This design was run with a modified .lib file in place of the original IHP SG13G2 PDK's. Gate delays, capacitances and power were changed (see the excerpt below), so these are not the results of the original IHP SG13G2. The PDK's .lef, .gds and wire RC files are unchanged.

<file path="config.mk">
export PLATFORM = ihp-sg13g2
export DESIGN_NAME = plot_sink_flat
export DESIGN_NICKNAME = d
export VERILOG_FILES = /design/src/rtl/plot_sink_if.sv /design/src/rtl/plot_sink.sv /design/src/flat_wrapper.sv
export SDC_FILE = /design/constraint.sdc
export NUM_CORES = 1
export LEC_CHECK = 0
export BUFFER_PORTS_ARGS = -buffer_cell sg13g2_buf_2
export CAP_MARGIN = 20
export CORE_UTILIZATION = 54
export DETAILED_ROUTE_END_ITERATION = 8
export LIB_FILES = /design/modified/sg13g2_stdcell_typ_1p20V_25C.lib
export PLACE_DENSITY = 0.84
export SKIP_LAST_GASP = 1
export SYNTH_ARGS = -nofsm -noshare
export SYNTH_HDL_FRONTEND = slang
export SYNTH_SLANG_ARGS = --single-unit
</file>
<file path="constraint.sdc">
create_clock -name clk -period 1.6 [get_ports clk]
set_clock_uncertainty 0.15 [all_clocks]
set_input_delay 0.24 -clock clk [delete_from_list [all_inputs] [get_ports clk]]
set_output_delay 0.24 -clock clk [all_outputs]
set_load 0.05 [all_outputs]
</file>
<file path="src/rtl/plot_sink_if.sv">
// Plot-stream, control and frame-buffer write signals of the plot sink.
// The slave modport is the sink side; master is the producer / testbench side.
interface plot_sink_if;
  logic [7:0]  x;
  logic [6:0]  y;
  logic [2:0]  color;
  logic        plot;
  logic        plotReady;
  logic        clearReq;
  logic        clearDone;
  logic        memBusy;
  logic [14:0] memAddr;
  logic [2:0]  memData;
  logic        memWren;
  logic [7:0]  clipCount;
  logic [2:0]  fifoCount;

  modport slave (
    input  x, y, color, plot, clearReq, memBusy,
    output plotReady, clearDone, memAddr, memData, memWren, clipCount, fifoCount
  );

  modport master (
    output x, y, color, plot, clearReq, memBusy,
    input  plotReady, clearDone, memAddr, memData, memWren, clipCount, fifoCount
  );
endinterface

</file>
<file path="src/rtl/plot_sink.sv">
// Pixel-plot sink: clips plots, queues them in a small FIFO and writes the
// frame buffer one pixel per cycle; also sequences full-screen clears.
module plot_sink #(
  parameter int         WIDTH       = 160,
  parameter int         HEIGHT      = 120,
  parameter int         DEPTH       = 4,
  parameter logic [2:0] CLEAR_COLOR = 3'b000
) (
  input  logic       clk,
  input  logic       reset,
  plot_sink_if.slave bus
);
  localparam int AW    = $clog2(DEPTH);
  localparam int TOTAL = WIDTH * HEIGHT;

  typedef struct packed {
    logic [14:0] addr;
    logic [2:0]  data;
  } entry_t;

  typedef enum logic [1:0] {IDLE, CLR_WAIT, CLEAR} state_t;

  state_t        state;
  entry_t        fifo [DEPTH];
  entry_t        pushEnt;
  logic [AW-1:0] wrPtr, rdPtr;
  logic [2:0]    count;
  logic [14:0]   clrCnt;
  logic          onScreen, xfer, push, pop;

  assign onScreen      = (bus.x < 8'(WIDTH)) && (bus.y < 7'(HEIGHT));
  assign bus.plotReady = (state == IDLE) && (count < 3'(DEPTH));
  assign xfer          = bus.plot && bus.plotReady;
  assign push          = xfer && onScreen;
  // Plot drain is suspended only while the clear sequencer owns the port.
  assign pop           = (state != CLEAR) && (count != 3'd0) && !bus.memBusy;
  assign bus.fifoCount = count;

  always_comb begin
    pushEnt.addr = 15'(bus.y) * 15'(WIDTH) + 15'(bus.x);
    pushEnt.data = bus.color;
  end

  always_ff @(posedge clk) begin
    if (push) fifo[wrPtr] <= pushEnt;
  end

  always_ff @(posedge clk or posedge reset) begin
    if (reset) begin
      state         <= IDLE;
      wrPtr         <= '0;
      rdPtr         <= '0;
      count         <= '0;
      clrCnt        <= '0;
      bus.memWren   <= 1'b0;
      bus.memAddr   <= '0;
      bus.memData   <= '0;
      bus.clipCount <= '0;
      bus.clearDone <= 1'b0;
    end else begin
      bus.memWren <= 1'b0;
      if (push) wrPtr <= wrPtr + 1'b1;
      if (pop) begin
        rdPtr       <= rdPtr + 1'b1;
        bus.memWren <= 1'b1;
        bus.memAddr <= fifo[rdPtr].addr;
        bus.memData <= fifo[rdPtr].data;
      end
      count <= count + 3'(push) - 3'(pop);
      if (xfer && !onScreen && bus.clipCount != 8'hFF)
        bus.clipCount <= bus.clipCount + 8'd1;

      case (state)
        IDLE:
          if (bus.clearReq) state <= CLR_WAIT;
        CLR_WAIT:
          // Wait for the queue to empty and the last plot write to retire.
          if (count == 3'd0 && !bus.memWren) begin
            state  <= CLEAR;
            clrCnt <= '0;
          end
        CLEAR:
          // clearDone is held for one cycle after the final write, still in CLEAR.
          if (bus.clearDone) begin
            bus.clearDone <= 1'b0;
            clrCnt        <= '0;
            state         <= IDLE;
          end else if (clrCnt == 15'(TOTAL)) begin
            bus.clearDone <= 1'b1;
          end else if (!bus.memBusy) begin
            bus.memWren <= 1'b1;
            bus.memAddr <= clrCnt;
            bus.memData <= CLEAR_COLOR;
            clrCnt      <= clrCnt + 15'd1;
          end
        default:
          state <= IDLE;
      endcase
    end
  end
endmodule

</file>
<file path="src/flat_wrapper.sv">
// flat-port wrapper written by rule: the top's interface ports become plain ports
module plot_sink_flat 
#(
  parameter int         WIDTH       = 160,
  parameter int         HEIGHT      = 120,
  parameter int         DEPTH       = 4,
  parameter logic [2:0] CLEAR_COLOR = 3'b000
)
  (clk, reset, bus_x, bus_y, bus_color, bus_plot, bus_clearReq, bus_memBusy, bus_plotReady, bus_clearDone, bus_memAddr, bus_memData, bus_memWren, bus_clipCount, bus_fifoCount);
  plot_sink_if bus_i ();
  input  logic clk;
  input  logic reset;
  input wire logic [$bits(bus_i.x)-1:0] bus_x;
  input wire logic [$bits(bus_i.y)-1:0] bus_y;
  input wire logic [$bits(bus_i.color)-1:0] bus_color;
  input wire logic [$bits(bus_i.plot)-1:0] bus_plot;
  input wire logic [$bits(bus_i.clearReq)-1:0] bus_clearReq;
  input wire logic [$bits(bus_i.memBusy)-1:0] bus_memBusy;
  output wire logic [$bits(bus_i.plotReady)-1:0] bus_plotReady;
  output wire logic [$bits(bus_i.clearDone)-1:0] bus_clearDone;
  output wire logic [$bits(bus_i.memAddr)-1:0] bus_memAddr;
  output wire logic [$bits(bus_i.memData)-1:0] bus_memData;
  output wire logic [$bits(bus_i.memWren)-1:0] bus_memWren;
  output wire logic [$bits(bus_i.clipCount)-1:0] bus_clipCount;
  output wire logic [$bits(bus_i.fifoCount)-1:0] bus_fifoCount;
  assign bus_i.x = bus_x;
  assign bus_i.y = bus_y;
  assign bus_i.color = bus_color;
  assign bus_i.plot = bus_plot;
  assign bus_i.clearReq = bus_clearReq;
  assign bus_i.memBusy = bus_memBusy;
  assign bus_plotReady = bus_i.plotReady;
  assign bus_clearDone = bus_i.clearDone;
  assign bus_memAddr = bus_i.memAddr;
  assign bus_memData = bus_i.memData;
  assign bus_memWren = bus_i.memWren;
  assign bus_clipCount = bus_i.clipCount;
  assign bus_fifoCount = bus_i.fifoCount;
  plot_sink #(.WIDTH(WIDTH), .HEIGHT(HEIGHT), .DEPTH(DEPTH), .CLEAR_COLOR(CLEAR_COLOR)) u_core (.clk(clk), .reset(reset), .bus(bus_i));
endmodule
</file>
<file path="ihp-sg13g2_excerpts/config.mk">
# From ihp-sg13g2/config.mk (excerpt)
# A value set with ?= is a default, which the design's own settings replace.
export DONT_USE_CELLS += \
sg13g2_lgcp_1 \
sg13g2_sighold \
sg13g2_slgcp_1 \
sg13g2_dfrbp_2
export IO_PLACER_V ?= Metal2
export IO_PLACER_H ?= Metal3
export MIN_ROUTING_LAYER    ?= Metal2
export MAX_ROUTING_LAYER    ?= Metal5
</file>
<file path="ihp-sg13g2_excerpts/tech.lef">
# From ihp-sg13g2/lef/sg13g2_tech.lef (excerpt)
LAYER Metal1
  TYPE ROUTING ;
  DIRECTION HORIZONTAL ;
  PITCH 0.42 ;
  WIDTH 0.16 ;
END Metal1
LAYER Metal2
  TYPE ROUTING ;
  DIRECTION VERTICAL ;
  PITCH 0.48 ;
  WIDTH 0.20 ;
END Metal2
LAYER Metal3
  TYPE ROUTING ;
  DIRECTION HORIZONTAL ;
  PITCH 0.42 ;
  WIDTH 0.20 ;
END Metal3
LAYER Metal4
  TYPE ROUTING ;
  DIRECTION VERTICAL ;
  PITCH 0.48 ;
  WIDTH 0.20 ;
END Metal4
LAYER Metal5
  TYPE ROUTING ;
  DIRECTION HORIZONTAL ;
  PITCH 0.42 ;
  WIDTH 0.20 ;
END Metal5
# From ihp-sg13g2/lef/sg13g2_stdcell.lef (excerpt)
SITE CoreSite
  CLASS CORE ;
  SIZE 0.48 BY 3.78 ;
END CoreSite
</file>
<file path="ihp-sg13g2_excerpts/setRC.tcl">
# From ihp-sg13g2/setRC.tcl (excerpt)
# kohm/um and pF/um, for estimates until the routed wires are extracted.
set_layer_rc -layer Metal2 -resistance 2.53519E-03 -capacitance 1.69121E-04
set_layer_rc -layer Metal3 -resistance 1.54329E-03 -capacitance 1.82832E-04
set_layer_rc -layer Metal4 -resistance 6.31424E-04 -capacitance 1.66454E-04
set_layer_rc -layer Metal5 -resistance 6.84051E-04 -capacitance 8.57431E-05
set_wire_rc -signal -resistance 2.07259E-03 -capacitance 1.73072E-04
set_wire_rc -clock -resistance 2.48603E-03 -capacitance 1.44812E-04
</file>
<file path="ihp-sg13g2_excerpts/modified/cells.lib">
/* Modified .lib (not the original IHP SG13G2 values) */
/* Excerpt of the modified library that the flow read. It holds, for a selection of cell families,
   the type with the most total area after synthesis of the first run. It also covers part of the
   worst setup path after layout of the first run. Delay tables are given for some arcs of that
   path, cut to the rows and columns near its slews and loads. Where several tables fit an arc's
   edges, the slowest sets its delay; tables that set no delay on this path are left out. Further
   tables are examples, with their first few index points only. Everything else is left out. */
/* /design/modified/sg13g2_stdcell_typ_1p20V_25C.lib (modified) */
library (sg13g2_stdcell_typ_1p20V_25C) {
  delay_model : table_lookup;
  capacitive_load_unit (1,pf);
  leakage_power_unit : "1pW";
  time_unit : "1ns";
  voltage_unit : "1V";
  nom_voltage : 1.2;
  power_lut_template (POWER_7x7ds1) {
    variable_1 : input_transition_time;
    variable_2 : total_output_net_capacitance;
  }
  lu_table_template (TIMING_DELAY_7x7ds1) {
    variable_1 : input_net_transition;
    variable_2 : total_output_net_capacitance;
  }
  power_lut_template (passive_POWER_7x1ds1) {
    variable_1 : input_transition_time;
  }
  cell (sg13g2_a21oi_1) {
    area : 9.072;
    cell_leakage_power : 75.5548;
    pin (Y) {
      direction : "output";
      function : "!((A1*A2)+B1)";
    }
    pin (A1) {
      direction : "input";
      capacitance : 0.00259197;
      rise_capacitance : 0.00256789;
      fall_capacitance : 0.00261605;
    }
    pin (A2) {
      direction : "input";
      capacitance : 0.00262256;
      rise_capacitance : 0.00266241;
      fall_capacitance : 0.00258272;
    }
    pin (B1) {
      direction : "input";
      capacitance : 0.00247533;
      rise_capacitance : 0.00253597;
      fall_capacitance : 0.0024147;
    }
  }
  cell (sg13g2_a221oi_1) {
    area : 14.5152;
    pin (Y) {
      direction : "output";
      function : "!((A1*A2)+(B1*B2)+C1)";
      timing () {
        related_pin : "A2";
        timing_sense : negative_unate;
        timing_type : combinational;
        when : "(A1 * B1 * !B2 * !C1)";
        cell_rise (TIMING_DELAY_7x7ds1) {
          index_1 ("0.0186, 0.0966, 0.174, 0.3294");
          index_2 ("0.001, 0.0234");
          values ( \
            "0.120993, 0.324645", \
            "0.151866, 0.356799", \
            "0.172839, 0.380686", \
            "0.204232, 0.42385" \
          );
        }
      }
    }
    pin (A1) {
      direction : "input";
      capacitance : 0.00255123;
      rise_capacitance : 0.00252947;
      fall_capacitance : 0.00257299;
    }
    pin (A2) {
      direction : "input";
      capacitance : 0.00258212;
      rise_capacitance : 0.00262365;
      fall_capacitance : 0.0025406;
    }
    pin (B1) {
      direction : "input";
      capacitance : 0.0025151;
      rise_capacitance : 0.00250794;
      fall_capacitance : 0.00252225;
    }
    pin (B2) {
      direction : "input";
      capacitance : 0.00259771;
      rise_capacitance : 0.00265331;
      fall_capacitance : 0.00254211;
    }
    pin (C1) {
      direction : "input";
      capacitance : 0.00245607;
      rise_capacitance : 0.0025227;
      fall_capacitance : 0.00238945;
    }
  }
  cell (sg13g2_and2_1) {
    area : 9.072;
    cell_leakage_power : 114.216;
    pin (X) {
      direction : "output";
      function : "(A*B)";
      timing () {
        related_pin : "A";
        timing_sense : positive_unate;
        timing_type : combinational;
        cell_rise (TIMING_DELAY_7x7ds1) {
          index_1 ("0.0186, 0.0966, 0.174");
          index_2 ("0.001, 0.0234, 0.039");
          values ( \
            "0.0928165, 0.189115, 0.250299", \
            "0.137882, 0.235543, 0.296621", \
            "0.167455, 0.266273, 0.327667" \
          );
        }
      }
    }
    pin (A) {
      direction : "input";
      capacitance : 0.00170352;
      rise_capacitance : 0.00170473;
      fall_capacitance : 0.0017023;
    }
    pin (B) {
      direction : "input";
      capacitance : 0.0016992;
      rise_capacitance : 0.00173496;
      fall_capacitance : 0.00166344;
    }
  }
  cell (sg13g2_buf_4) {
    area : 14.5152;
    pin (X) {
      direction : "output";
      function : "A";
      timing () {
        related_pin : "A";
        timing_sense : positive_unate;
        timing_type : combinational;
        cell_rise (TIMING_DELAY_7x7ds1) {
          index_1 ("0.0966, 0.174, 0.3294");
          index_2 ("0.001, 0.0936, 0.156");
          values ( \
            "0.137326, 0.231012, 0.284439", \
            "0.173324, 0.270027, 0.323249", \
            "0.22694, 0.330189, 0.382064" \
          );
        }
      }
    }
    pin (A) {
      direction : "input";
      capacitance : 0.00266555;
      rise_capacitance : 0.00277862;
      fall_capacitance : 0.00255248;
    }
  }
  cell (sg13g2_buf_8) {
    area : 23.5872;
    cell_leakage_power : 644.202;
    pin (X) {
      direction : "output";
      function : "A";
    }
    pin (A) {
      direction : "input";
      capacitance : 0.00616736;
      rise_capacitance : 0.00627037;
      fall_capacitance : 0.00606436;
    }
  }
  cell (sg13g2_dfrbpq_1) {
    area : 48.9888;
    cell_leakage_power : 362.466;
    pin (Q) {
      direction : "output";
      function : "IQ";
    }
    pin (CLK) {
      direction : "input";
      capacitance : 0.00213265;
      rise_capacitance : 0.0022864;
      fall_capacitance : 0.00195328;
      internal_power () {
        rise_power (passive_POWER_7x1ds1) {
          index_1 ("0.0186, 0.0966");
          values ( \
            "0.013919, 0.0134322" \
          );
        }
      }
    }
    pin (D) {
      direction : "input";
      capacitance : 0.00109311;
      rise_capacitance : 0.00108534;
      fall_capacitance : 0.00110088;
    }
    pin (RESET_B) {
      direction : "input";
      capacitance : 0.00391673;
      rise_capacitance : 0.00392437;
      fall_capacitance : 0.00391035;
    }
    ff (IQ,IQN) {
      clear : "RESET_B'";
      clocked_on : "CLK";
      next_state : "D";
    }
  }
  cell (sg13g2_dfrbpq_2) {
    area : 50.8032;
    pin (Q) {
      direction : "output";
      function : "IQ";
      timing () {
        related_pin : "CLK";
        timing_sense : non_unate;
        timing_type : rising_edge;
        cell_fall (TIMING_DELAY_7x7ds1) {
          index_1 ("0.0186, 0.0966, 0.174");
          index_2 ("0.001, 0.0468, 0.078");
          values ( \
            "0.166796, 0.229169, 0.264228", \
            "0.204373, 0.266674, 0.301771", \
            "0.229688, 0.291984, 0.327085" \
          );
        }
      }
    }
    pin (CLK) {
      direction : "input";
      capacitance : 0.00213988;
      rise_capacitance : 0.00229388;
      fall_capacitance : 0.0019602;
    }
    pin (D) {
      direction : "input";
      capacitance : 0.00109593;
      rise_capacitance : 0.00108826;
      fall_capacitance : 0.00110359;
    }
    pin (RESET_B) {
      direction : "input";
      capacitance : 0.00395065;
      rise_capacitance : 0.00395863;
      fall_capacitance : 0.00394401;
    }
    ff (IQ,IQN) {
      clear : "RESET_B'";
      clocked_on : "CLK";
      next_state : "D";
    }
  }
  cell (sg13g2_inv_1) {
    area : 5.4432;
    cell_leakage_power : 77.4939;
    pin (Y) {
      direction : "output";
      function : "!(A)";
      timing () {
        related_pin : "A";
        timing_sense : negative_unate;
        timing_type : combinational;
        cell_rise (TIMING_DELAY_7x7ds1) {
          index_1 ("0.0186, 0.0966");
          index_2 ("0.001, 0.0234");
          values ( \
            "0.01748, 0.0721624", \
            "0.0338584, 0.108272" \
          );
        }
      }
    }
    pin (A) {
      direction : "input";
      capacitance : 0.00260938;
      rise_capacitance : 0.00265647;
      fall_capacitance : 0.0025623;
    }
  }
  cell (sg13g2_mux2_1) {
    area : 18.144;
    cell_leakage_power : 189.681;
    pin (X) {
      direction : "output";
      function : "(!S*A0)+(S*A1)";
      timing () {
        related_pin : "A0";
        timing_sense : positive_unate;
        timing_type : combinational;
        cell_rise (TIMING_DELAY_7x7ds1) {
          index_1 ("0.0186, 0.0966, 0.174");
          index_2 ("0.001, 0.0234");
          values ( \
            "0.0637652, 0.120764", \
            "0.0924288, 0.149696", \
            "0.111934, 0.169922" \
          );
        }
      }
      internal_power () {
        related_pin : "S";
        rise_power (POWER_7x7ds1) {
          index_1 ("0.0186, 0.0966, 0.174");
          index_2 ("0.001, 0.0234, 0.039");
          values ( \
            "0.0087137, 0.00907908, 0.00910548", \
            "0.00862601, 0.00897286, 0.00902892", \
            "0.00859606, 0.00887494, 0.00893408" \
          );
        }
      }
    }
    pin (A0) {
      direction : "input";
      capacitance : 0.00197419;
      rise_capacitance : 0.00200434;
      fall_capacitance : 0.00194404;
    }
    pin (A1) {
      direction : "input";
      capacitance : 0.00204807;
      rise_capacitance : 0.0020781;
      fall_capacitance : 0.00201805;
    }
    pin (S) {
      direction : "input";
      capacitance : 0.00358572;
      rise_capacitance : 0.00361858;
      fall_capacitance : 0.00355286;
    }
  }
  cell (sg13g2_nand2_1) {
    area : 7.2576;
    cell_leakage_power : 95.0574;
    pin (Y) {
      direction : "output";
      function : "!(A*B)";
    }
    pin (A) {
      direction : "input";
      capacitance : 0.00239532;
      rise_capacitance : 0.00242994;
      fall_capacitance : 0.0023607;
    }
    pin (B) {
      direction : "input";
      capacitance : 0.00247184;
      rise_capacitance : 0.0025697;
      fall_capacitance : 0.00237397;
    }
  }
  cell (sg13g2_nand3_1) {
    area : 9.072;
    pin (Y) {
      direction : "output";
      function : "!(A*B*C)";
      timing () {
        related_pin : "A";
        timing_sense : negative_unate;
        timing_type : combinational;
        cell_fall (TIMING_DELAY_7x7ds1) {
          index_1 ("0.0186, 0.0966");
          index_2 ("0.001, 0.0234");
          values ( \
            "0.0390973, 0.160416", \
            "0.0617843, 0.193202" \
          );
        }
      }
    }
    pin (A) {
      direction : "input";
      capacitance : 0.00239021;
      rise_capacitance : 0.00242006;
      fall_capacitance : 0.00236035;
    }
    pin (B) {
      direction : "input";
      capacitance : 0.00249788;
      rise_capacitance : 0.00258538;
      fall_capacitance : 0.00241038;
    }
    pin (C) {
      direction : "input";
      capacitance : 0.00247271;
      rise_capacitance : 0.00257321;
      fall_capacitance : 0.00237221;
    }
  }
  cell (sg13g2_nor2_1) {
    area : 7.2576;
    cell_leakage_power : 93.7036;
    pin (Y) {
      direction : "output";
      function : "!(A+B)";
    }
    pin (A) {
      direction : "input";
      capacitance : 0.0026758;
      rise_capacitance : 0.00265072;
      fall_capacitance : 0.00270088;
    }
    pin (B) {
      direction : "input";
      capacitance : 0.00256877;
      rise_capacitance : 0.00263364;
      fall_capacitance : 0.0025039;
    }
  }
  cell (sg13g2_nor3_2) {
    area : 16.3296;
    pin (Y) {
      direction : "output";
      function : "!(A+B+C)";
      timing () {
        related_pin : "A";
        timing_sense : negative_unate;
        timing_type : combinational;
        cell_rise (TIMING_DELAY_7x7ds1) {
          index_1 ("0.0186, 0.0966");
          index_2 ("0.001, 0.0468, 0.078");
          values ( \
            "0.0656312, 0.258042, 0.387119", \
            "0.089197, 0.283759, 0.413303" \
          );
        }
      }
    }
    pin (A) {
      direction : "input";
      capacitance : 0.00506853;
      rise_capacitance : 0.00501064;
      fall_capacitance : 0.00512641;
    }
    pin (B) {
      direction : "input";
      capacitance : 0.00506158;
      rise_capacitance : 0.00506013;
      fall_capacitance : 0.00506303;
    }
    pin (C) {
      direction : "input";
      capacitance : 0.00490323;
      rise_capacitance : 0.00505397;
      fall_capacitance : 0.00475248;
    }
  }
  cell (sg13g2_o21ai_1) {
    area : 9.072;
    cell_leakage_power : 98.7792;
    pin (Y) {
      direction : "output";
      function : "!((A1+A2)*B1)";
      timing () {
        related_pin : "A1";
        timing_sense : negative_unate;
        timing_type : combinational;
        cell_rise (TIMING_DELAY_7x7ds1) {
          index_1 ("0.0186, 0.0966, 0.174");
          index_2 ("0.001, 0.0234, 0.039");
          values ( \
            "0.0721888, 0.241517, 0.357463", \
            "0.102976, 0.276515, 0.392766", \
            "0.122995, 0.306466, 0.423143" \
          );
        }
      }
      internal_power () {
        related_pin : "B1";
        rise_power (POWER_7x7ds1) {
          index_1 ("0.0186, 0.0966");
          index_2 ("0.001, 0.0234, 0.039");
          values ( \
            "0.00131187, 0.00170969, 0.00170378", \
            "0.00119306, 0.00152686, 0.00155704" \
          );
        }
      }
    }
    pin (A1) {
      direction : "input";
      capacitance : 0.00246123;
      rise_capacitance : 0.00252885;
      fall_capacitance : 0.00239361;
    }
    pin (A2) {
      direction : "input";
      capacitance : 0.00243864;
      rise_capacitance : 0.0025751;
      fall_capacitance : 0.00230217;
    }
    pin (B1) {
      direction : "input";
      capacitance : 0.00234303;
      rise_capacitance : 0.00240872;
      fall_capacitance : 0.00227734;
    }
  }
  cell (sg13g2_or2_1) {
    area : 9.072;
    cell_leakage_power : 119.491;
    pin (X) {
      direction : "output";
      function : "(A+B)";
      timing () {
        related_pin : "A";
        timing_sense : positive_unate;
        timing_type : combinational;
        cell_rise (TIMING_DELAY_7x7ds1) {
          index_1 ("0.0186, 0.0966");
          index_2 ("0.001, 0.0234");
          values ( \
            "0.0569304, 0.123564", \
            "0.0944657, 0.161628" \
          );
        }
      }
    }
    pin (A) {
      direction : "input";
      capacitance : 0.001975;
      rise_capacitance : 0.00196744;
      fall_capacitance : 0.00198255;
    }
    pin (B) {
      direction : "input";
      capacitance : 0.0018377;
      rise_capacitance : 0.00187917;
      fall_capacitance : 0.00179622;
    }
  }
  cell (sg13g2_tiehi) {
    area : 7.2576;
    cell_leakage_power : 47.6142;
    pin (L_HI) {
      direction : "output";
      function : "1";
    }
  }
  cell (sg13g2_xnor2_1) {
    area : 14.5152;
    cell_leakage_power : 124.651;
    pin (Y) {
      direction : "output";
      function : "!(A^B)";
    }
    pin (A) {
      direction : "input";
      capacitance : 0.00399147;
      rise_capacitance : 0.00401504;
      fall_capacitance : 0.00396791;
    }
    pin (B) {
      direction : "input";
      capacitance : 0.0036127;
      rise_capacitance : 0.00362782;
      fall_capacitance : 0.00359758;
    }
  }
  cell (sg13g2_xor2_1) {
    area : 14.5152;
    pin (X) {
      direction : "output";
      function : "(A^B)";
      timing () {
        related_pin : "B";
        timing_sense : positive_unate;
        timing_type : combinational;
        when : "!A";
        cell_fall (TIMING_DELAY_7x7ds1) {
          index_1 ("0.0966, 0.174, 0.3294");
          index_2 ("0.001, 0.0234");
          values ( \
            "0.124518, 0.193733", \
            "0.148111, 0.219067", \
            "0.181559, 0.255979" \
          );
        }
      }
    }
    pin (A) {
      direction : "input";
      capacitance : 0.00407914;
      rise_capacitance : 0.00412769;
      fall_capacitance : 0.00403058;
    }
    pin (B) {
      direction : "input";
      capacitance : 0.00364628;
      rise_capacitance : 0.00370391;
      fall_capacitance : 0.00358866;
    }
  }
}
</file>
(results with the modified .lib)
=== Word level (Yosys, flattened, before mapping) ===
Memories as Yosys holds them, arrays and structs flattened.
Cells that the tools add are included.
W data, S select, Z words.

* $add $sub $neg: 7
* Multiply operators: 1
* Magnitude comparators: 3
* Eq/ne operators: 10
* Muxes and demuxes: 28
* Reduce and logical (&&, ||, !) cells: 18

{| class="wikitable"
|+ Operators with widths
! cell !! number
|-
| $mux W15 || 9
|-
| $pmux W15 S2 || 1
|-
| $add A15 B1 Y15 const B || 1
|-
| $add A15 B8 Y15 || 1
|-
| $eq A15 B15 Y1 const B || 1
|-
| $mux W3 || 5
|-
| $mul A7 B3 Y10 const B || 1
|-
| $logic_and A1 B1 Y1 || 9
|-
| $mux W1 || 9
|-
| $add A8 B1 Y8 const B || 1
|-
| $lt A8 B8 Y1 const B || 1
|-
| $ne A8 B8 Y1 const B || 1
|-
| $lt A7 B7 Y1 const B || 1
|-
| $mux W2 || 3
|-
| $ne A3 B2 Y1 const B || 2
|-
| $pmux W2 S3 || 1
|-
| $add A2 B1 Y2 const B || 2
|-
| $ne A2 B1 Y1 const B || 2
|-
| $ne A2 B2 Y1 const B || 2
|-
| $reduce_and A4 Y1 || 1
|-
| $add A3 B1 Y3 || 1
|-
| $logic_not A1 Y1 || 3
|-
| $logic_not A3 Y1 || 1
|-
| $lt A3 B3 Y1 const B || 1
|-
| 7 further kinds || 7
|}

* Flip-flop bits (word level): 52
* RAM bits: 72
* Input bits: 23
* Output and inout bits: 32
* Memories: 1

{| class="wikitable"
|+ Memories
! memory !! depth !! width !! rd ports !! clocked after memory_dff !! wr ports !! RTL line !! text
|-
| u_core.fifo || 4 || 18 || 1 || 0 || 1 || plot_sink.sv:24 || <nowiki>entry_t fifo [DEPTH];</nowiki>
|}

=== Logic depth before layout (Yosys ltp) ===
Gate-level depths: netlist of the first run.

* Depth after elaboration: 8
* Depth in mapped cells: 10

=== Worst setup path after synthesis of the first run ===
OpenSTA, ideal clock, no wires.

* Path type: register to register
* From: register u_core.count[2] (netlist: u_core.bus.fifoCount[2])
* To: memory u_core.fifo[1][14] in the netlist's numbering
* Library setup time: 0.130 ns
* Arrival time: 1.544 ns
* Data required time: 1.320 ns
* Slack: -0.224 ns
* Cell stages (with the launch flop): 9
* Path buffers: 3
* Period minus slack after synthesis: 1.824 ns
* Path through: dfrbpq_1 > buf_8 > nor3_2 > and4_1 > nand2_1 > or2_1 > buf_4 > buf_4 > o21ai_1

* Word-level cells in the longest chain between the ends: 6

{| class="wikitable"
|+ RTL lines
! what !! RTL line !! text
|-
| start: declaration || plot_sink.sv:27 || <nowiki>logic [2:0] count;</nowiki>
|-
| start signal: assignment || plot_sink.sv:69 || <nowiki>count <= count + 3'(push) - 3'(pop);</nowiki>
|-
| $lt A3 B3 Y1 || plot_sink.sv:32 || <nowiki>assign bus.plotReady = (state == IDLE) && (count < 3'(DEPTH));</nowiki>
|-
| $logic_and A1 B1 Y1 || plot_sink.sv:32 ||
|-
| net bus_plotReady || flat_wrapper.sv:19 || <nowiki>output wire logic [$bits(bus_i.plotReady)-1:0] bus_plotReady;</nowiki>
|-
| $logic_and A1 B1 Y1 || plot_sink.sv:33 || <nowiki>assign xfer = bus.plot && bus.plotReady;</nowiki>
|-
| $logic_and A1 B1 Y1 || plot_sink.sv:34 || <nowiki>assign push = xfer && onScreen;</nowiki>
|-
| $mux W1 || plot_sink.sv:45 || <nowiki>if (push) fifo[wrPtr] <= pushEnt;</nowiki>
|-
| $mux W1 (not written as such) || plot_sink.sv:45 ||
|-
| end: declaration || plot_sink.sv:24 ||
|}

The timed path passes the listed nets, and every way through them passes these cells.

=== Worst setup path in the final report of the first run ===
* From: register u_core.count[1] (netlist: u_core.bus.fifoCount[1])
* To: register u_core.clrCnt[13]

* Word-level cells in the longest chain between the ends: 4

{| class="wikitable"
|+ RTL lines
! what !! RTL line !! text
|-
| $logic_not A3 Y1 || plot_sink.sv:78 || <nowiki>if (count == 3'd0 && !bus.memWren) begin</nowiki>
|-
| $logic_and A1 B1 Y1 || plot_sink.sv:78 ||
|-
| $ne A2 B1 Y1 (no line) || -- ||
|-
| $reduce_and A4 Y1 (no line) || -- ||
|-
| end signal: assignment || plot_sink.sv:94 || <nowiki>clrCnt <= clrCnt + 15'd1;</nowiki>
|-
| end: declaration || plot_sink.sv:28 || <nowiki>logic [14:0] clrCnt;</nowiki>
|}

Every way passes these cells.
A chain may end at the register's enable or synchronous reset.

=== The excerpt's cells in the synthesized netlist of the first run ===
{| class="wikitable"
|+ Instances and area
! library cell !! number !! total area (um^2)
|-
| dfrbpq_1 || 124 || 6,074.6
|-
| mux2_1 || 44 || 798.3
|-
| o21ai_1 || 68 || 616.9
|-
| nand2_1 || 77 || 558.8
|-
| xnor2_1 || 25 || 362.9
|-
| nor2_1 || 40 || 290.3
|-
| a21oi_1 || 29 || 263.1
|-
| xor2_1 || 14 || 203.2
|-
| and2_1 || 21 || 190.5
|-
| buf_8 || 8 || 188.7
|-
| buf_4 || 10 || 145.2
|-
| nand3_1 || 11 || 99.8
|-
| inv_1 || 13 || 70.8
|-
| nor3_2 || 3 || 49.0
|-
| or2_1 || 5 || 45.4
|-
| a221oi_1 || 3 || 43.5
|-
| tiehi || 1 || 7.3
|-
| other types (17) || 102 || 1,505.8
|-
| total || 598 || 11,514.0
|}

=== Slew, load and delay along the final worst setup path of the first run ===
Loads are pin plus wire capacitance. Wire resistance can move a delay away from a plain table lookup.

* Path type: register to register
* Clock arrival at the launching flip-flop: 0.4005 ns

{| class="wikitable"
|+ Arc by arc
! library cell !! arc !! edges !! wire delay to the input (ns) !! slew at the input (ns) !! load (pF) !! arc delay (ns) !! arrival at the output (ns)
|-
| dfrbpq_2 || CLK to Q || rise to fall || 0.0000 || 0.0260 || 0.0163 || 0.1912 || 0.5917
|-
| nor3_2 || A to Y || fall to rise || 0.0002 || 0.0379 || 0.0066 || 0.0950 || 0.6869
|-
| nor2b_2 || B_N to Y || rise to rise || 0.0000 || 0.0741 || 0.0067 || 0.1151 || 0.8021
|-
| nand3b_1 || B to Y || rise to fall || 0.0000 || 0.0461 || 0.0105 || 0.1105 || 0.9126
|-
| a221oi_1 || A2 to Y || fall to rise || 0.0001 || 0.0994 || 0.0106 || 0.2400 || 1.1528
|-
| buf_4 || A to X || rise to rise || 0.0001 || 0.1972 || 0.0396 || 0.2217 || 1.3745
|-
| nand3_1 || A to Y || rise to fall || 0.0007 || 0.0734 || 0.0111 || 0.1129 || 1.4882
|-
| xor2_1 || B to X || fall to fall || 0.0002 || 0.1055 || 0.0083 || 0.1499 || 1.6383
|-
| nor2_2 || B to Y || fall to rise || 0.0001 || 0.0868 || 0.0100 || 0.0761 || 1.7145
|}

* Arrival time: 1.7147 ns
* Data required time: 1.7350 ns
* Slack: 0.0204 ns

(results with the modified .lib)
==> results of run 1 <==
## cell usage in the layout, fill, tap and decap left out, types with 3 or more instances in the layout
master / count
nor2_2: 4
a21o_1: 3
buf_2: 80
nor3_1: 6
o21ai_1: 68
and3_1: 3
and4_1: 3
mux4_1: 18
a22oi_1: 4
dfrbpq_1: 119
buf_1: 81
xnor2_1: 25
nor2_1: 37
or2_1: 5
buf_8: 33
mux2_1: 44
nand2_1: 76
and2_1: 20
tiehi: 72
dfrbpq_2: 5
buf_16: 16
xor2_1: 14
nand2b_1: 13
inv_1: 12
a221oi_1: 3
dlygate4sd3_1: 10
nand4_1: 7
nand3_1: 11
a21oi_1: 29
nor3_2: 3
## per-stage QoR
stage / total power (W) / area [um^2] / worst slack (ns) / utilization
floorplan: 0.009775 / 12240 / -0.1092 / -
detailed placement: 0.01055 / 12650 / -0.2053 / 0.6056
CTS: 0.01532 / 14380 / 0.001702 / 0.6885
finish: 0.01539 / 14450 / 0.02035 / 0.6919
global route: 0.01585 / 14450 / -0.03196 / 0.6919
global placement: 0.01039 / 12650 / -0.1281 / 0.6056
## layer usage
layer   routed length, um  vias to the layer above  share of wire
Metal1                  -                     2570              -
Metal5                 35                        -         0.0015
Metal4               1147                        3          0.049
Metal2              12790                     2509           0.55
Metal3               9462                      199           0.40
## layout make-up
type | count | area, um^2
Fill cell | 880 | 6437
Inverter | 13 | 72.58
Sequential cell | 124 | 6084
Timing Repair Buffer | 168 | 1462
Clock buffer | 54 | 1548
Multi-Input combinational cell | 408 | 4765
Tie cell | 72 | 522.5
## where the power goes
group          total [W]  internal [W]  switching, W
registers        0.00774       0.00728      0.000464
logic            0.00296       0.00146       0.00150
clock network    0.00469       0.00370      0.000990
## what timing repair did
item	in CTS	in global routing
setup buffers	2	6
hold endpoints to repair	34	0
hold buffers	10	0
gates resized for setup	3	9
pin swaps	2	5
endpoints found under the setup margin	6	21
## worst max-delay path, cell delays in order (launching register included)
cell and delay [ns]:
dfrbpq_2 0.19, nor3_2 0.09, nor2b_2 0.12, nand3b_1 0.11
a221oi_1 0.24, buf_4 0.22, nand3_1 0.11, xor2_1 0.15
nor2_2 0.08
## state kept, by name (all words and copies together) (netlist names)
register,flops
u_core.wrPtr,2
u_core.bus.clearDone,1
u_core.state,2
u_core.bus.memWren,1
u_core.clrCnt,15
u_core.bus.memAddr,15
u_core.bus.fifoCount,3
u_core.rdPtr,2
u_core.fifo,72
u_core.bus.clipCount,8
u_core.bus.memData,3
## worst paths after layout
path                                                     end  slack [ns]
min reg2reg                     u_core.fifo[3][12]$_DFFE_PP_        0.12
max reg2reg                    u_core.clrCnt[13]$_DFFE_PP0P_        0.02
min in group asynchronous       u_core.clrCnt[9]$_DFFE_PP0P_        0.17
min                        u_core.bus.fifoCount[0]$_DFF_PP0_        0.06
max in group asynchronous    u_core.bus.memAddr[1]$_DFF_PP0_        0.89
max                            u_core.clrCnt[13]$_DFFE_PP0P_        0.02
## logic make-up after synthesis
group | Yosys count
and+or+nand+nor | 200
other | 1
DFF | 124
buffers and inverters | 65
muxes | 62
xor gates and xnor gates | 39
AOI/OAI and AO/OA | 107
==> qor.yml, run 1 <==
status: "finished, violations left"
violations: "fanout limit"
ir_worst_vdd_v: 0.01114
diodes: 0
gp_congestion: 0.4902
area_delta_synth_final_pct: 25.53
setup_viol: 0
rows: 38
fin_crit_ns: 1.580
timing.rr.start: "u_core.bus.fifoCount[1]$_DFF_PP0_"
avgRoutedWirePerCell_um: 27.93
ys_ff_latch: 124
clock_path_buffers: 3
nets: 859
drv_fanout: 1
cts_max_level: 5
tightest_slew_ns: 0.2791
gr-usage-metal2: 0.2645
routed_via_density: 6.294
synth_comb_area_leader: "simple AND/OR/NAND/NOR gates"
cts_tree: "built"
hold_violations: 0
route.vias.total: 5281
worst-path-max-fanout: 8
antenna_left: 0
syn-instance-count: 598
max_slew_margin: 0.8887
clk_pin_slew_worst_paths_ns: 0.03
dp.cells: 767
dp_hpwl_um: 15600
finalWirelength_um: 23430
worstPathRequired_ns: 1.74
yosys-mux-area-fraction: 0.1289
min_path_type: "input pin to flop"
synth_ff_type: "dfrbpq_1"
cts_sinks: 124
critPathCaptureType: "flop"
taps: 0
synthDistinctLibCells: 34
synth_simple_gate_area_frac: 0.1470
synth_most_common_cell: "dfrbpq_1"
synth_area_um2: 11510
startpoint_type: "flop"
holdPathStages: 5
worstRegToRegCells: 8
drc: 0
numCtsBuffers: 49
ys_top_cells_by_area: "dfrbpq_1 (53%), mux2_1 (6.9%), mux4_1 (6.0%)"
detail_route.first_pass.iterations: 5
drt_iter0_drc: 374
io_pins: 55
synth.top_cell.area_share: 0.5276
hold_ws_ns: 0.06167
grt-ovfl-total: 0
max_freq_mhz: 633.1
cts-root-buf: "buf_8"
crit_path_start: "u_core.bus.fifoCount[1]$_DFF_PP0_"
fin_cells: 839
die_h_um: 181.0
drv_cap: 0
clock_latency_ns: 0.41
metal3_usage: 0.1330
start_util: 0.5512
grtUsagemetal4: 0.002461
coreArea_um2: 20890
crit_type: "flop to flop"
avgSynthCellArea_um2: 19.25
yosysTopAreaCell: "dfrbpq_1"
crit_arrival_ns: 1.71
synth_compound_area_frac: 0.08729
die-area_um2: 32770
leakagePower_nw: 437.8
period_share: 0.9873
grt_busiest_layer: "Metal2"
finalMaxSlewViolations: 0
groute.usage.overall: 0.09598
die_w_um: 181.0
p_per_area_nw_per_um2: 1065
grt_max_degree: 17
synth-xor-area-share: 0.04917
port-buffer-count: 54
synth_common_cells: "dfrbpq_1 (124), nand2_1 (77), o21ai_1 (68), mux2_1 (44), nor2_1 (40)"
yosys_warnings: 1
finalSetupTns_ns: 0
antenna_found_initial: 0
grt_pass1_wl_um: 36200
drive_above_1_share: 0.1764
grt_pass1_vias: 5280
synth-seq-area-share: 0.5276
hold_start: "bus_memBusy"
Power figures use the tool's default switching activity.
==> run 2: changes to the inputs <==
- CORE_UTILIZATION: 54 -> 42
- PLACE_DENSITY: 0.84 -> 0.69
(results with the modified .lib)
==> run 2 against run 1 <==
Effect of this change:
- the run still ends with fanout limit unresolved
- register-to-register slack is essentially flat
- worst hold slack lost 0.013 ns
- clock-buffer cell count is the same
- flip-flop and latch count is the same
- sequential share of layout area shrank 0.41 points
- critical path depth grew 1
- largest cell class unchanged
- largest power group unchanged
==> qor.yml, run 2 (synthesized netlist as in run 1, its figures left out) <==
status: "finished, violations left"
violations: "fanout limit"
grt_pass1_vias: 5063  # -4.1%
grt_max_degree: 17  # unchanged
clock_path_buffers: 3  # unchanged
drt_iter0_drc: 202  # -46%
finalMaxSlewViolations: 0  # unchanged
hold_ws_ns: 0.04870  # -0.01297 ns
antenna_left: 0  # unchanged
worstPathRequired_ns: 1.73  # about the same
hold_violations: 0  # unchanged
startpoint_type: "flop"
avgRoutedWirePerCell_um: 24.30  # -13%
numCtsBuffers: 49  # unchanged
dp.cells: 779  # +1.6%
finalWirelength_um: 20830  # -11%
max_slew_margin: 0.8969  # +0.008194
grt_pass1_wl_um: 32520  # -10%
holdPathStages: 4  # -1
gp_congestion: 0.5016  # +2.3%
largest_register_ffs: 72  # unchanged
worstRegToRegCells: 9  # +1
die-area_um2: 40230  # +23%
r2r-end: "u_core.clrCnt[11]$_DFFE_PP0P_"
rsz0062_at_grt: "yes"
cts_sinks: 124  # unchanged
antenna_found_initial: 0  # unchanged
die_w_um: 200.6  # +11%
clock_latency_ns: 0.40  # about the same
dp_slack_ns: -0.1269  # +0.07836 ns
layout_common_cells: "dfrbpq_1 (122), buf_1 (98), buf_2 (82)"
detail_route.first_pass.iterations: 4  # -1
period_share: 0.9792  # -0.008042
top_register: "u_core.fifo"
max_freq_mhz: 638.3  # +0.82%
leakagePower_nw: 718.0  # +64%
rows: 43  # +13%
rrSetupSlack_ns: 0.03  # about the same
grt-ovfl-total: 0  # unchanged
multi_input_area_um2: 4772  # +0.15%
coreArea_um2: 26840  # +28%
drv_cap: 0  # unchanged
p_per_area_nw_per_um2: 1042  # -2.1%
fin_crit_ns: 1.567  # -0.01287 ns
start_util: 0.4290  # -0.1221
final-seq-area_um2: 6078  # about the same
min_to: "u_core.bus.fifoCount[2]$_DFF_PP0_"
drive_above_1_share: 0.1680  # -0.008372
fin_ws_ns: 0.03322  # +0.01287 ns
route.vias.total: 4893  # -7.3%
fin_cells: 857  # +2.1%
io_pins: 55  # unchanged
nets: 877  # +2.1%
layout_commonest_cell: "dfrbpq_1"
routed_via_density: 5.709  # -9.3%
clk_pin_slew_worst_paths_ns: 0.03  # about the same
largest_registers: "u_core.fifo x72, u_core.bus.memAddr x15, u_core.clrCnt x15"
nFillCells: 1441  # +64%
groute.usage.overall: 0.06921  # -0.02678
cts-root-buf: "buf_8"
diodes: 0  # unchanged
cts_tree: "built"
drc: 0  # unchanged
critPathCaptureType: "flop"
crit_type: "flop to flop"
worst-path-max-fanout: 6  # -2
min_path_type: "input pin to flop"
area_delta_synth_final_pct: 26.65
ir_worst_vdd_v: 0.01189  # +6.7%
drv_fanout: 1  # unchanged
timing.rr.start: "u_core.clrCnt[5]$_DFFE_PP0P_"
cts_max_level: 5  # unchanged
tightest_slew_ns: 0.2585  # -0.02055 ns
hold_start: "bus_memBusy"
die_h_um: 200.6  # +11%
port-buffer-count: 54  # unchanged
dp_hpwl_um: 16120  # +3.4%
taps: 0  # unchanged
crit_arrival_ns: 1.69  # -0.02 ns
setup_viol: 0  # unchanged
power.total_w: 0.01520  # -1.2%
-- run 2: changes by cell type in the layout (fill, tap and decap cells not counted), sizes merged --
cell / change
dlygate4sd3: +1
buf: +17
-- run 2: through the flow --
step	area (um^2)	utilization	TNS, ns
finish	14580	0.5433	0
global route	14580	0.5433	-0.5139
CTS	14480	0.5397	0
detailed placement	12740	0.4747	-3.866
global placement	12740	0.4747	-1.887
floorplan	12240	-	-2.920
-- run 2: area by class of cell --
cell class,count,area share
Multi-Input combinational cell,408,0.3272
Tie cell,72,0.03583
Clock buffer,54,0.1061
Timing Repair Buffer,186,0.1091
Inverter,13,0.004853
Sequential cell,124,0.4168
-- run 2: layer usage --
| layer | track usage | vias to the layer above | wire, um |
|---|---|---|---|
| Metal1 | - | 2614 | - |
| Metal5 | 0 | - | 0 |
| Metal2 | 0.1759 | 2214 | 11270 |
| Metal4 | 0 | 0 | 387 |
| Metal3 | 0.1078 | 65 | 9165 |
-- run 2: report_power, final --
group | switching [W] | internal (W)
clock network | 0.000922 | 0.00369
registers | 0.000413 | 0.00728
logic | 0.00141 | 0.00148
total | 0.00275 | 0.0124
-- run 2: timing repair --
action	in CTS	in global routing
endpoints found under the setup margin	2	26
setup buffers	2	11
gates resized for setup	1	4
pin swaps	0	8
hold buffers	11	0
hold endpoints to repair	36	0
-- run 2: worst max-delay path by stage --
| stage | startpoint | end | slack (ns) | cells past startpoint |
|---|---|---|---|---|
| final | u_core.clrCnt[5]$_DFFE_PP0P_ | u_core.clrCnt[11]$_DFFE_PP0P_ | 0.03 | 9 |
| after global routing | u_core.clrCnt[5]$_DFFE_PP0P_ | u_core.clrCnt[11]$_DFFE_PP0P_ | -0.11 | 9 |
| after CTS | u_core.bus.fifoCount[2]$_DFF_PP0_ | u_core.clrCnt[5]$_DFFE_PP0P_ | 0.009 | 8 |
| after detailed placement | bus_y[1] | u_core.fifo[2][16]$_DFFE_PP_ | -0.13 | 10 |
| after global placement | bus_y[1] | u_core.fifo[3][16]$_DFFE_PP_ | -0.10 | 10 |
| after floorplan | u_core.bus.fifoCount[2]$_DFF_PP0_ | u_core.fifo[1][14]$_DFFE_PP_ | -0.11 | 8 |
-- run 2: critical path, cell delays in order (launching register included) --
cell      delay, ns
dfrbpq_1       0.22
nor3_1         0.06
and4_1         0.14
a21o_1         0.13
a221oi_1       0.20
buf_2          0.18
buf_1          0.11
nand3_1        0.08
xnor2_1        0.13
nor2_1         0.05
